File: src/rtl/uart_cmd_pkg.sv
// Shared definitions for the UART command controller: opcodes, operand
// register addresses and the one-hot parser state encoding.
package uart_cmd_pkg;

    localparam logic [7:0] CMD_RF_WR   = 8'hAA;
    localparam logic [7:0] CMD_RF_RD   = 8'hBB;
    localparam logic [7:0] CMD_ALU_OP  = 8'hCC;
    localparam logic [7:0] CMD_ALU_NOP = 8'hDD;

    localparam int unsigned OPA_ADDR = 0;
    localparam int unsigned OPB_ADDR = 1;

    localparam int unsigned STATE_W = 12;

    typedef enum logic [STATE_W-1:0] {
        IDLE     = 12'b0000_0000_0001,
        WR_ADDR  = 12'b0000_0000_0010,
        WR_DATA  = 12'b0000_0000_0100,
        RD_ADDR  = 12'b0000_0000_1000,
        RD_WAIT  = 12'b0000_0001_0000,
        OP_A     = 12'b0000_0010_0000,
        OP_B     = 12'b0000_0100_0000,
        FUN      = 12'b0000_1000_0000,
        ALU_WAIT = 12'b0001_0000_0000,
        TX_RD    = 12'b0010_0000_0000,
        TX_LO    = 12'b0100_0000_0000,
        TX_HI    = 12'b1000_0000_0000
    } state_t;

endpackage

File: src/rtl/uart_cmd_tx_mux.sv
// Response byte selector: picks the byte for the current TX state and
// qualifies the FIFO write strobe with FIFO_FULL in the same cycle.
module uart_cmd_tx_mux
    import uart_cmd_pkg::*;
#(
    parameter int unsigned WIDTH = 8
) (
    input  state_t               state,
    input  logic [WIDTH-1:0]     rd_data,
    input  logic [2*WIDTH-1:0]   result,
    input  logic                 fifo_full,
    output logic [WIDTH-1:0]     tx_data_c,
    output logic                 tx_vld_c
);

    // Strobe must never coincide with FIFO_FULL, so it cannot be delayed a cycle.
    always_comb begin
        tx_data_c = '0;
        tx_vld_c  = 1'b0;
        case (state)
            TX_RD: begin
                tx_data_c = rd_data;
                tx_vld_c  = ~fifo_full;
            end
            TX_LO: begin
                tx_data_c = result[WIDTH-1:0];
                tx_vld_c  = ~fifo_full;
            end
            TX_HI: begin
                tx_data_c = result[2*WIDTH-1:WIDTH];
                tx_vld_c  = ~fifo_full;
            end
            default: begin
                tx_data_c = '0;
                tx_vld_c  = 1'b0;
            end
        endcase
    end

endmodule

File: src/rtl/uart_cmd_ctrl.sv
// UART command controller: parses received byte frames into register-file
// and ALU operations and queues the response bytes into the TX FIFO.
module uart_cmd_ctrl
    import uart_cmd_pkg::*;
#(
    parameter int unsigned WIDTH     = 8,
    parameter int unsigned ADDR_W    = 4,
    parameter int unsigned ALU_FUN_W = 4
) (
    input  logic                  CLK,
    input  logic                  RST,
    input  logic [WIDTH-1:0]      RX_P_DATA,
    input  logic                  RX_D_VLD,
    input  logic                  PAR_ERR,
    input  logic                  STP_ERR,
    output logic                  RF_WrEn,
    output logic                  RF_RdEn,
    output logic [ADDR_W-1:0]     RF_Address,
    output logic [WIDTH-1:0]      RF_WrData,
    input  logic [WIDTH-1:0]      RF_RdData,
    input  logic                  RF_RdData_VLD,
    output logic                  ALU_EN,
    output logic [ALU_FUN_W-1:0]  ALU_FUN,
    output logic                  CLK_EN,
    input  logic [2*WIDTH-1:0]    ALU_OUT,
    input  logic                  ALU_OUT_VLD,
    output logic [WIDTH-1:0]      TX_P_DATA,
    output logic                  TX_D_VLD,
    input  logic                  FIFO_FULL
);

    state_t               state, state_d;
    logic [ADDR_W-1:0]    addr_q, addr_d;
    logic [WIDTH-1:0]     rd_data_q, rd_data_d;
    logic [2*WIDTH-1:0]   result_q, result_d;
    logic                 wr_en_d, rd_en_d, alu_en_d, clk_en_d;
    logic [ADDR_W-1:0]    address_d;
    logic [WIDTH-1:0]     wr_data_d;
    logic [ALU_FUN_W-1:0] alu_fun_d;
    logic                 byte_ok_c, byte_err_c;

    assign byte_ok_c  = RX_D_VLD & ~PAR_ERR & ~STP_ERR;
    assign byte_err_c = RX_D_VLD & (PAR_ERR | STP_ERR);

    always_ff @(posedge CLK or negedge RST) begin
        if (!RST) begin
            state      <= IDLE;
            addr_q     <= '0;
            rd_data_q  <= '0;
            result_q   <= '0;
            RF_WrEn    <= 1'b0;
            RF_RdEn    <= 1'b0;
            RF_Address <= '0;
            RF_WrData  <= '0;
            ALU_EN     <= 1'b0;
            ALU_FUN    <= '0;
            CLK_EN     <= 1'b0;
        end else begin
            state      <= state_d;
            addr_q     <= addr_d;
            rd_data_q  <= rd_data_d;
            result_q   <= result_d;
            RF_WrEn    <= wr_en_d;
            RF_RdEn    <= rd_en_d;
            RF_Address <= address_d;
            RF_WrData  <= wr_data_d;
            ALU_EN     <= alu_en_d;
            ALU_FUN    <= alu_fun_d;
            CLK_EN     <= clk_en_d;
        end
    end

    // Next-state and registered-output decode; strobes are computed one cycle early.
    always_comb begin
        state_d   = state;
        addr_d    = addr_q;
        rd_data_d = rd_data_q;
        result_d  = result_q;
        wr_en_d   = 1'b0;
        rd_en_d   = 1'b0;
        address_d = RF_Address;
        wr_data_d = RF_WrData;
        alu_fun_d = ALU_FUN;

        case (state)
            IDLE: begin
                if (byte_ok_c) begin
                    if (RX_P_DATA == WIDTH'(CMD_RF_WR))        state_d = WR_ADDR;
                    else if (RX_P_DATA == WIDTH'(CMD_RF_RD))   state_d = RD_ADDR;
                    else if (RX_P_DATA == WIDTH'(CMD_ALU_OP))  state_d = OP_A;
                    else if (RX_P_DATA == WIDTH'(CMD_ALU_NOP)) state_d = FUN;
                    else                                       state_d = IDLE;
                end
            end
            WR_ADDR: begin
                if (byte_ok_c) begin
                    addr_d  = RX_P_DATA[ADDR_W-1:0];
                    state_d = WR_DATA;
                end
            end
            WR_DATA: begin
                if (byte_ok_c) begin
                    wr_en_d   = 1'b1;
                    address_d = addr_q;
                    wr_data_d = RX_P_DATA;
                    state_d   = IDLE;
                end
            end
            RD_ADDR: begin
                if (byte_ok_c) begin
                    rd_en_d   = 1'b1;
                    address_d = RX_P_DATA[ADDR_W-1:0];
                    state_d   = RD_WAIT;
                end
            end
            RD_WAIT: begin
                if (RF_RdData_VLD) begin
                    rd_data_d = RF_RdData;
                    state_d   = TX_RD;
                end
            end
            OP_A: begin
                if (byte_ok_c) begin
                    wr_en_d   = 1'b1;
                    address_d = ADDR_W'(OPA_ADDR);
                    wr_data_d = RX_P_DATA;
                    state_d   = OP_B;
                end
            end
            OP_B: begin
                if (byte_ok_c) begin
                    wr_en_d   = 1'b1;
                    address_d = ADDR_W'(OPB_ADDR);
                    wr_data_d = RX_P_DATA;
                    state_d   = FUN;
                end
            end
            FUN: begin
                if (byte_ok_c) begin
                    alu_fun_d = RX_P_DATA[ALU_FUN_W-1:0];
                    state_d   = ALU_WAIT;
                end
            end
            ALU_WAIT: begin
                if (ALU_OUT_VLD) begin
                    result_d = ALU_OUT;
                    state_d  = TX_LO;
                end
            end
            TX_RD:   if (TX_D_VLD) state_d = IDLE;
            TX_LO:   if (TX_D_VLD) state_d = TX_HI;
            TX_HI:   if (TX_D_VLD) state_d = IDLE;
            default: state_d = IDLE;
        endcase

        // A corrupted frame abandons any partially parsed command.
        if (byte_err_c && (state inside {WR_ADDR, WR_DATA, RD_ADDR, OP_A, OP_B, FUN})) begin
            state_d = IDLE;
        end

        alu_en_d = (state_d == ALU_WAIT);
        clk_en_d = (state_d inside {ALU_WAIT, TX_LO, TX_HI});
    end

    uart_cmd_tx_mux #(
        .WIDTH (WIDTH)
    ) u_tx_mux (
        .state     (state),
        .rd_data   (rd_data_q),
        .result    (result_q),
        .fifo_full (FIFO_FULL),
        .tx_data_c (TX_P_DATA),
        .tx_vld_c  (TX_D_VLD)
    );

endmodule

File: config.mk
export PLATFORM = asap7
export DESIGN_NAME = uart_cmd_ctrl
export DESIGN_NICKNAME = d
export VERILOG_FILES = /design/src/rtl/uart_cmd_pkg.sv /design/src/rtl/uart_cmd_tx_mux.sv /design/src/rtl/uart_cmd_ctrl.sv
export SDC_FILE = /design/constraint.sdc
export NUM_CORES = 1
export LEC_CHECK = 0
export BUFFER_PORTS_ARGS = -buffer_cell BUFx4_ASAP7_75t_R
export CORE_UTILIZATION = 50
export CORNER = WC
export DETAILED_ROUTE_END_ITERATION = 10
export GPL_TIMING_DRIVEN = 1
export PLACE_DENSITY = 0.79
export SLEW_MARGIN = 10
export SYNTH_ARGS = -nofsm -noshare
export SYNTH_HDL_FRONTEND = slang
export SYNTH_SLANG_ARGS = --single-unit
File: constraint.sdc
# times in ps, capacitances in fF
create_clock -name CLK -period 1430 [get_ports CLK]
set_input_delay 143 -clock CLK [delete_from_list [all_inputs] [get_ports CLK]]
set_output_delay 143 -clock CLK [all_outputs]
set_load 0.5 [all_outputs]
### After elaboration in Yosys (flattened, before gate mapping)

Cells that the tools add are included.

* equal/unequal tests: 23
* mux-type cells: 27
* bitwise operators: 7
* reductions and logical operators: 13

Operators by type and width (number)
* $mux 12: 12
* $pmux 12 s11: 1
* $eq 8x8->1 const B: 4
* $mux 8: 4
* $eq 12x11->1 const B: 2
* $eq 12x12->1 const B: 2
* $eq 12x9->1 const B: 2
* $pmux 8 s3: 1
* $mux 4: 4
* $pmux 4 s4: 1
* $eq 12x1->1 const B: 1
* $eq 12x10->1 const B: 1
* $eq 12x2->1 const B: 1
* $eq 12x3->1 const B: 1
* $eq 12x4->1 const B: 1
* $eq 12x5->1 const B: 1
* $eq 12x6->1 const B: 1
* $eq 12x7->1 const B: 1
* $eq 12x8->1 const B: 1
* $reduce_and 2->1: 5
* $ne 2x2->1 const B: 4
* $reduce_bool 6->1: 1
* $reduce_or 3->1: 2
* $reduce_and 5->1: 1
* 8 further kinds: 15

* bits in registers: 60

### Logic depth before layout (Yosys ltp)

Gate-level depths: netlist of run 1.

* depth in word-level cells: 10
* gate-level depth with buffers: 9
* gate-level depth less buffers: 6

### Modules after synthesis

A second synthesis of run 1 with hierarchy kept.

* cell total of the unflattened synthesis: 364
* area total of the unflattened synthesis: 50.053 µm²

By module, submodules not included
* uart_cmd_ctrl: times used 1, cells an instance 333, area each 46.496 µm²
* uart_cmd_tx_mux: times used 1, cells an instance 31, area each 3.558 µm²

### Least setup slack after synthesis of run 1

No wires, ideal clock.

* path type: reg2out
* start: reg state[7]
* end: out TX_P_DATA[7]
* arrival time: 419.7 ps
* required time: 1287.0 ps
* setup slack: 867.3 ps
* stages on the path, launching flop included: 8
* buffers on the path: 1
* cells stage by stage: DFFASRHQNx1 > AND4x1 > BUFx3 > AND4x1 > AND3x1 > INVx1 > OA222x2 > INVx1

* word-level cells in the longest chain between the ends: 2
* elaborated cells on any way between the ends: 4

RTL lines
* from (decl): RTL line uart_cmd_ctrl.sv:32 `state_t state, state_d;`
* from (signal assigned): RTL line uart_cmd_ctrl.sv:59 `state <= state_d;`
* $eq 12x12->1, or another cell as far along: RTL line uart_cmd_tx_mux.sv:20 `case (state)`
* $pmux 8 s3 *: RTL line uart_cmd_tx_mux.sv:20
* to (decl): RTL line uart_cmd_ctrl.sv:27 `output logic [WIDTH-1:0] TX_P_DATA,`

Mark *: on every way between the ends. The rest lies on a longest branch, timed or not.

### Final worst setup path of run 1

Same ends and word-level chain as after synthesis.

==> results of run 1 <==
## cell usage in the layout, fill, tap and decap left out, types with 9 or more instances in the layout
| cell | count |
|---|---|
| TIEHIx1 | 59 |
| NAND2x1 | 26 |
| BUFx2 | 12 |
| OAI21x1 | 9 |
| INVx1 | 50 |
| NOR2x1 | 23 |
| OA21x2 | 24 |
| AND3x1 | 20 |
| DFFASRHQNx1 | 59 |
| BUFx4 | 68 |
| AND2x2 | 13 |
| AO21x1 | 28 |
## synth_stat cells
library cell	count	area share
OAI21x1	9	0.022
AND3x1	20	0.037
XOR2x2	5	0.017
AND2x2	13	0.024
DFFASRHQNx1	59	0.47
NAND3x1	2	0.0067
AOI21x1	8	0.020
AND5x2	2	0.012
OA222x2	1	0.0037
BUFx2	7	0.011
AND5x1	6	0.015
OR5x1	7	0.017
NAND2x1	26	0.048
AO21x1	28	0.051
BUFx12f	2	0.011
AND4x1	8	0.017
OR2x2	3	0.0055
NOR3x1	1	0.0034
OA22x2	7	0.021
OA211x2	2	0.0049
AO221x1	1	0.0030
AO21x2	1	0.0021
AND4x2	1	0.0024
OA21x2	24	0.051
NOR2x1	23	0.042
TIEHIx1	1	0.00091
OR3x1	7	0.013
BUFx3	6	0.011
OR2x6	1	0.0037
BUFx6f	1	0.0030
OR4x1	2	0.0043
INVx1	50	0.046
AO32x1	2	0.0049
## registers in the layout, indices dropped and copies added (netlist names)
name and flops:
result_q 16, RF_Address 4, CLK_EN 1, RF_WrData 8, ALU_FUN 4, state 11, RF_WrEn 1, RF_RdEn 1
addr_q 4, ALU_EN 1, rd_data_q 8
## metal layers
layer  track usage  vias to the layer above
M3           0.191                      236
M2           0.182                     1892
M7               0                        -
M6               0                        0
M1               -                     1327
M4          0.0289                       49
M5          0.0387                        0
## report_power, final
group | leakage [nW] | internal (mW) | switching, mW
Sequential | 153 | 0.0317 | 0.00168
Combinational | 535 | 0.0105 | 0.00968
Clock | 25.9 | 0.0134 | 0.0143
Total | 714 | 0.0557 | 0.0257
## worst max path at each step
| stage | start | end |
|---|---|---|
| after CTS | state[7]$_DFF_PN0_ | TX_P_DATA[7] |
| final | state[7]$_DFF_PN0_ | TX_P_DATA[7] |
| after global placement | state[7]$_DFF_PN0_ | TX_P_DATA[7] |
| after floorplan | state[7]$_DFF_PN0_ | TX_P_DATA[7] |
| after detailed placement | state[7]$_DFF_PN0_ | TX_P_DATA[7] |
| after global routing | state[2]$_DFF_PN0_ | TX_P_DATA[7] |
## final cells by class
class                      count  area, um^2  area share
sequential                    59        22.4       0.377
multi-input combinational    210        21.5       0.363
timing repair buffer          69        7.01       0.118
tie                           59        2.58      0.0435
inverter                      50        2.19      0.0369
tap                           70        2.04      0.0344
clock buffer                  14        1.41      0.0238
clock inverter                 2       0.175     0.00295
## metrics by stage
step	instances	instance area, um^2	utilization
global route	533	59.3	0.646
floorplan	394	50.4	-
detailed placement	517	57.7	0.628
global placement	517	57.7	0.628
CTS	533	59.3	0.646
finish	533	59.3	0.646
## cells by family (layout without fill, tap and decap cells)
| group | count (synthesis) | in the layout |
|---|---|---|
| xor gates and xnor gates | 5 | 5 |
| other | 1 | 59 |
| DFF | 59 | 59 |
| and+or+nand+nor | 122 | 122 |
| AOI/OAI and AO/OA | 83 | 83 |
| buffers and inverters | 66 | 135 |
==> impl_metrics.json, run 1 <==
{
  "cts_tree": "done",
  "die_y_um": 11.8,
  "critPathRequiredTime_ps": 1287,
  "setup_ws_ps": 682,
  "period_needed_ps": 748,
  "m2Wirelength_um": 306,
  "synth_area_um2": 47.8,
  "top_layer": "M5",
  "core_um2": 91.9,
  "slew_headroom": 0.320,
  "drt-total-wl_um": 959,
  "holdPathEnd": "rd_data_q[2]$_DFFE_PN0P_",
  "startpoint_type": "flop",
  "hold_start": "RF_RdData[2]",
  "critPathCaptureType": "output pin",
  "synth_comb_area_leader": "simple AND/OR/NAND/NOR gates",
  "cts_htree_levels": 3,
  "clock.fmax_ghz": 1.34,
  "avgSynthCellArea_um2": 0.142,
  "grt_pass1_vias": 3369,
  "rr_endpoint": "result_q[12]$_DFFE_PN0P_",
  "synthAdderAreaFrac": 0,
  "synth_compound_area_frac": 0.184,
  "ir_worst_vdd_uv": 490,
  "finalSetupTns_ps": 0,
  "wl_m3_um": 494,
  "finalMaxSlewViolations": 0,
  "start_util": 0.521,
  "synthSimpleGateAreaFrac": 0.250,
  "drv_cap": 0,
  "postRouteAntennaNets": 0,
  "slowest_stage": "DFFASRHQNx1",
  "setup_viol": 0,
  "wl_per_cell_um": 1.80,
  "status": "finished clean",
  "ys_types": 33,
  "vias": 3504,
  "seq_area_frac_synth": 0.468,
  "fillers": 502,
  "dr_wl_m4_um": 107,
  "numPortBuffers": 68,
  "syn_to_final_growth_pct": 24.0,
  "firstDrtPassIters": 3,
  "clkSinkCount": 59,
  "p_leak_nw": 714,
  "cts_hold_buf": 0,
  "dieWidth_um": 11.8,
  "cp.arrival_ps": 605,
  "min_path_cells": 2,
  "synth_xor_area_frac": 0.0168,
  "rsz0062_at_grt": "no",
  "synth_cells": 336,
  "dp_hpwl_um": 731,
  "ys_ff_latch": 59,
  "worst_hold_slack_ps": 81.0,
  "hold_viol_final": 0,
  "worstPathMaxFanout": 10,
  "power_density_nw_per_um2": 1380,
  "yosys_warnings": 1,
  "fin_skew_ps": 9.17,
  "drc": 0,
  "worst_pin_slew_ps": 218,
  "power.total_uw": 82.0,
  "track_usage": 0.0901,
  "nets": 498,
  "grt_pass1_wl_um": 1580,
  "drive_above_1_share": 0.313,
  "floorplan.die_area_um2": 139,
  "cts-buffers-inserted": 9,
  "clock_latency_ps": 94,
  "postCtsResizedCells": 0,
  "reg2reg_from": "state[7]$_DFF_PN0_",
  "clockRootBuffer": "BUFx2",
  "path_clk_slew_ps": 50,
  "rows": 35,
  "post-place-ws_ps": 794,
  "insertedDiodeCount": 0,
  "cp_num_buf_inv": 3,
  "first_iter_violations": 72,
  "critical-path-top-delay-family": "simple AND/OR/NAND/NOR gates",
  "critPathKind": "flop to output pin",
  "via_per_inst": 6.57,
  "crit_chain": "AND4x1 > AND4x1 > AND3x1 > INVx1 > OA222x2 > INVx1 > BUFx4",
  "clockBufferDepth": 2,
  "gp_congestion": 0.552,
  "post-cts-setup-buffer-count": 0,
  "crit_cells": 7,
  "rrSetupSlack_ps": 850,
  "max_stage_delay_ps": 128,
  "worstHoldPathType": "primary input to flop",
  "grt_max_degree": 60,
  "num_io_pins": 69,
  "grt.overflow.total": 0,
  "fin_crit_sh": 0.523,
  "reg2regPathDepth": 7
}
Note: power is estimated with default switching activity, not from simulation.
==> run 2: changes to the inputs <==
--- a/config.mk
+++ b/config.mk
@@ -10,7 +10,7 @@
 export CORNER = WC
 export DETAILED_ROUTE_END_ITERATION = 10
 export GPL_TIMING_DRIVEN = 1
-export PLACE_DENSITY = 0.79
+export PLACE_DENSITY = 0.82
 export SLEW_MARGIN = 10
 export SYNTH_ARGS = -nofsm -noshare
 export SYNTH_HDL_FRONTEND = slang
==> constraint.sdc (replaced) <==
# times in ps, capacitances in fF
create_clock -name CLK -period 620 [get_ports CLK]
set_input_delay 62 -clock CLK [delete_from_list [all_inputs] [get_ports CLK]]
set_output_delay 62 -clock CLK [all_outputs]
set_load 0.5 [all_outputs]
==> impl_metrics.json, run 2 (synthesis gave the netlist of run 1 again) <==
{
  "status": "finished clean",
  "critPathCaptureType": "output pin",
  "min_path_cells": 2,
  "worstPathMaxFanout": 9,
  "reg2reg_from": "state[0]$_DFF_PN1_",
  "first_iter_violations": 69,
  "die_y_um": 11.8,
  "grt.overflow.total": 0,
  "clock.fmax_ghz": 1.66,
  "clkSinkCount": 59,
  "start_util": 0.521,
  "floorplan.die_area_um2": 139,
  "ir_worst_vdd_uv": 1410,
  "final_common_cell": "BUFx4",
  "finalMaxSlewViolations": 0,
  "place_area_um2": 58.0,
  "period_needed_ps": 602,
  "critPathKind": "flop to output pin",
  "firstDrtPassIters": 4,
  "fillers": 476,
  "top_regs": "result_q (16), state (11)",
  "cts_tree": "done",
  "drc": 0,
  "hold_viol_final": 0,
  "path_clk_slew_ps": 45,
  "clock_latency_ps": 92,
  "clockBufferDepth": 2,
  "fin_skew_ps": 8.84,
  "holdPathEnd": "rd_data_q[4]$_DFFE_PN0P_",
  "worst_pin_slew_ps": 237,
  "wl_per_cell_um": 1.73,
  "largest_register_ffs": 16,
  "cts_htree_levels": 3,
  "max_stage_delay_ps": 106,
  "drt-total-wl_um": 965,
  "numPortBuffers": 68,
  "m2Wirelength_um": 305,
  "startpoint_type": "flop",
  "crit_chain": "AND4x2 > AND4x1 > AND3x1 > INVx2 > OA222x2 > INVx1 > BUFx4",
  "setup_viol": 0,
  "regMostFlops": "result_q",
  "fin_crit_sh": 0.972,
  "track_usage": 0.0866,
  "wl_m3_um": 492,
  "rrSetupSlack_ps": 102,
  "worst_hold_slack_ps": 6.98,
  "rsz0062_at_grt": "no",
  "final_cell_mix": "68 x BUFx4, 59 x DFFASRHQNx1, 59 x TIEHIx1",
  "vias": 3555,
  "clockRootBuffer": "BUFx2",
  "dr_wl_m4_um": 120,
  "p_leak_nw": 751,
  "nets": 522,
  "grt_pass1_wl_um": 1540,
  "worstHoldPathType": "primary input to flop",
  "insertedDiodeCount": 0,
  "slowest_stage": "DFFASRHQNx1",
  "grt_pass1_vias": 3296,
  "power_density_nw_per_um2": 3150,
  "finalSetupTns_ps": 0,
  "cp.arrival_ps": 540,
  "dp_hpwl_um": 715,
  "drv_cap": 0,
  "slew_headroom": 0.258,
  "grt_max_degree": 60,
  "postRouteAntennaNets": 0,
  "core_um2": 91.9,
  "final_area_um2": 61.3,
  "via_per_inst": 6.38,
  "num_io_pins": 69,
  "rows": 35,
  "power.total_uw": 193,
  "reg2regPathDepth": 7,
  "drive_above_1_share": 0.355,
  "fin_cells": 557,
  "hold_start": "RF_RdData[4]",
  "syn_to_final_growth_pct": 28.1,
  "dp_cells": 520,
  "critPathRequiredTime_ps": 558,
  "rr_endpoint": "result_q[14]$_DFFE_PN0P_",
  "dieWidth_um": 11.8,
  "cts-buffers-inserted": 9,
  "gp_congestion": 0.553
}
[run 2: critical path, delay by kind of cell, from the launching register on]
family	cells	cell delay, ps
simple gates	3	199
compound gates	1	59
flops	1	106
buf+inv	3	84
[run 2: metrics by stage]
step / setup slack [ps] / utilization
2_1_floorplan: 137 / -
3_3_place_gp: 76.4 / 0.632
3_5_place_dp: 67.8 / 0.632
4_1_cts: 8.20 / 0.654
5_1_grt: 2.85 / 0.667
6_report: 17.5 / 0.667
[run 2: power breakdown]
part | total, mW | internal, mW | switching [mW] | leakage, nW
Clock | 0.0656 | 0.0338 | 0.0318 | 27.9
Sequential | 0.0762 | 0.0731 | 0.00296 | 153
Combinational | 0.0511 | 0.0266 | 0.0240 | 569
Total | 0.193 | 0.133 | 0.0588 | 751
[run 2: worst max-delay path by stage]
stage | cells after the start | start | endpoint
after global placement | 7 | state[2]$_DFF_PN0_ | TX_P_DATA[7]
after detailed placement | 7 | state[2]$_DFF_PN0_ | TX_P_DATA[7]
after global routing | 7 | state[0]$_DFF_PN1_ | TX_P_DATA[7]
after CTS | 6 | state[0]$_DFF_PN1_ | TX_P_DATA[7]
final | 7 | state[0]$_DFF_PN1_ | TX_P_DATA[7]
after floorplan | 7 | state[7]$_DFF_PN0_ | state[0]$_DFF_PN1_
[run 2: what timing repair did]
action,CTS,global route
pin swaps,0,2
endpoints found under the hold margin,0,14
hold buffers,0,13
setup buffers,5,3
gates resized for setup,3,1
endpoints found under the setup margin,8,8
[run 2: area by class of cell]
type                    instances  area (um^2)  area share
clock buffers                  14         1.52      0.0247
clock inverters                 2        0.160     0.00262
inverters                      50         2.20      0.0359
multi-input cells             210         21.6       0.352
flip-flops and latches         59         22.4       0.365
well taps                      70         2.04      0.0333
tie cells                      59         2.58      0.0421
repair buffers                 93         8.84       0.144
[run 2: routing by layer]
layer / track usage / share of wire / up-vias
M7: 0 / 0 / -
M6: 0 / 0 / 0
M1: - / - / 1375
M4: 0.0301 / 0.12 / 49
M5: 0.0293 / 0.048 / 0
M3: 0.179 / 0.51 / 252
M2: 0.186 / 0.32 / 1879
==> run 3: changes to the inputs <==
--- a/config.mk
+++ b/config.mk
@@ -10,7 +10,7 @@
 export CORNER = WC
 export DETAILED_ROUTE_END_ITERATION = 10
 export GPL_TIMING_DRIVEN = 1
-export PLACE_DENSITY = 0.82
+export PLACE_DENSITY = 0.86
 export SLEW_MARGIN = 10
 export SYNTH_ARGS = -nofsm -noshare
 export SYNTH_HDL_FRONTEND = slang
==> impl_metrics.json, run 3 (synthesis gave the netlist of run 1 again) <==
{
  "p_leak_nw": 749,
  "grt_pass1_wl_um": 1590,
  "post-place-ws_ps": 70.0,
  "nets": 531,
  "final_cell_mix": "68 x BUFx4, 59 x DFFASRHQNx1, 59 x TIEHIx1",
  "regMostFlops": "result_q",
  "critPathRequiredTime_ps": 558,
  "numPortBuffers": 68,
  "status": "finished clean",
  "insertedDiodeCount": 0,
  "via_per_inst": 6.43,
  "setup_viol": 0,
  "syn_to_final_growth_pct": 28.7,
  "dieWidth_um": 11.8,
  "cp.arrival_ps": 534,
  "clock.fmax_ghz": 1.68,
  "hold_viol_final": 0,
  "finalSetupTns_ps": 0,
  "gp_congestion": 0.544,
  "grt-busiest-layer": "M2",
  "worst_hold_slack_ps": 2.31,
  "path_clk_slew_ps": 46,
  "first_iter_violations": 112,
  "worst_pin_slew_ps": 220,
  "largest_register_ffs": 16,
  "grt_pass1_vias": 3336,
  "ir_worst_vdd_uv": 1160,
  "rrSetupSlack_ps": 102,
  "core_um2": 91.9,
  "rows": 35,
  "slew_headroom": 0.314,
  "track_usage": 0.0898,
  "drt-total-wl_um": 979,
  "postRouteAntennaNets": 0,
  "startpoint_type": "flop",
  "power.total_uw": 185,
  "clockBufferDepth": 2,
  "clockRootBuffer": "BUFx2",
  "grt.overflow.total": 0,
  "clock_latency_ps": 94,
  "clkSinkCount": 59,
  "final_common_cell": "BUFx4",
  "fin_crit_sh": 0.961,
  "worstHoldPathType": "primary input to asynchronous set/reset pin",
  "drive_above_1_share": 0.364,
  "grtUsagem3": 0.186,
  "cts_tree": "done",
  "final_util": 0.670,
  "critPathCaptureType": "output pin",
  "power_density_nw_per_um2": 3000,
  "drc": 0,
  "finalMaxSlewViolations": 0,
  "wl_per_cell_um": 1.73,
  "grtUsagem2": 0.188,
  "dp_hpwl_um": 728,
  "floorplan.die_area_um2": 139,
  "drv_cap": 0,
  "critPathKind": "flop to output pin",
  "period_needed_ps": 596,
  "grt_max_degree": 60,
  "worstPathMaxFanout": 10,
  "cts-buffers-inserted": 9,
  "globalRoutem4Util": 0.0383,
  "setup_ws_ps": 23.9,
  "firstDrtPassIters": 4,
  "top_regs": "result_q (16), state (11)",
  "vias": 3633,
  "fin_skew_ps": 9.40,
  "num_io_pins": 69,
  "start_util": 0.521,
  "cts_htree_levels": 3,
  "die_y_um": 11.8
}
-- run 3: final timing paths --
check	startpoint	endpoint	depth (start not counted)
worst min register to register	RF_Address[1]$_DFFE_PN0P_	RF_Address[1]$_DFFE_PN0P_	1
min in group CLK	FIFO_FULL	state[10]$_DFF_PN0_	3
worst max register to register	state[6]$_DFF_PN0_	result_q[15]$_DFFE_PN0P_	7
worst min-delay path	RST	RF_RdEn$_DFF_PN0_	1
max in group asynchronous	RST	state[0]$_DFF_PN1_	1
worst max-delay path	state[6]$_DFF_PN0_	TX_P_DATA[7]	7
-- run 3: final cells by class --
class                   instances  area [um^2]
clock inverters                 3        0.248
clock buffers                  12         1.14
flip-flops and latches         59         22.4
inverters                      50         2.20
fillers                       478         30.3
multi-input cells             210         21.6
well taps                      70         2.04
tie cells                      59         2.58
repair buffers                102         9.42
-- run 3: timing repair --
action,4_1_cts,5_1_grt
endpoints found under the setup margin,8,6
endpoints found under the hold margin,2,21
pin swaps,1,0
setup buffers,6,2
resized for setup,3,0
hold buffers,2,21
-- run 3: report_power, final --
part	internal, mW	switching (mW)	total, mW
Sequential	0.0731	0.00271	0.0760
Clock	0.0250	0.0320	0.0570
Combinational	0.0268	0.0246	0.0520
Total	0.125	0.0593	0.185
-- run 3: layer usage --
layer,up-vias,wire [um]
M3,268,508
M5,0,36
M4,44,123
M6,0,0
M7,-,0
M2,1929,310
M1,1392,-
-- run 3: worst max-delay path: stages, from the launching register on --
cell and delay (ps):
DFFASRHQNx1 105, AND4x2 83, AND4x1 62, AND3x1 49, INVx2 34, OA222x2 59, INVx1 14, BUFx4 33
-- run 3: metrics by stage --
stage / cell area [um^2] / instances
2_1_floorplan: 50.4 / 394
3_3_place_gp: 57.9 / 519
3_5_place_dp: 57.9 / 519
4_1_cts: 59.9 / 542
5_1_grt: 61.6 / 565
6_report: 61.6 / 565
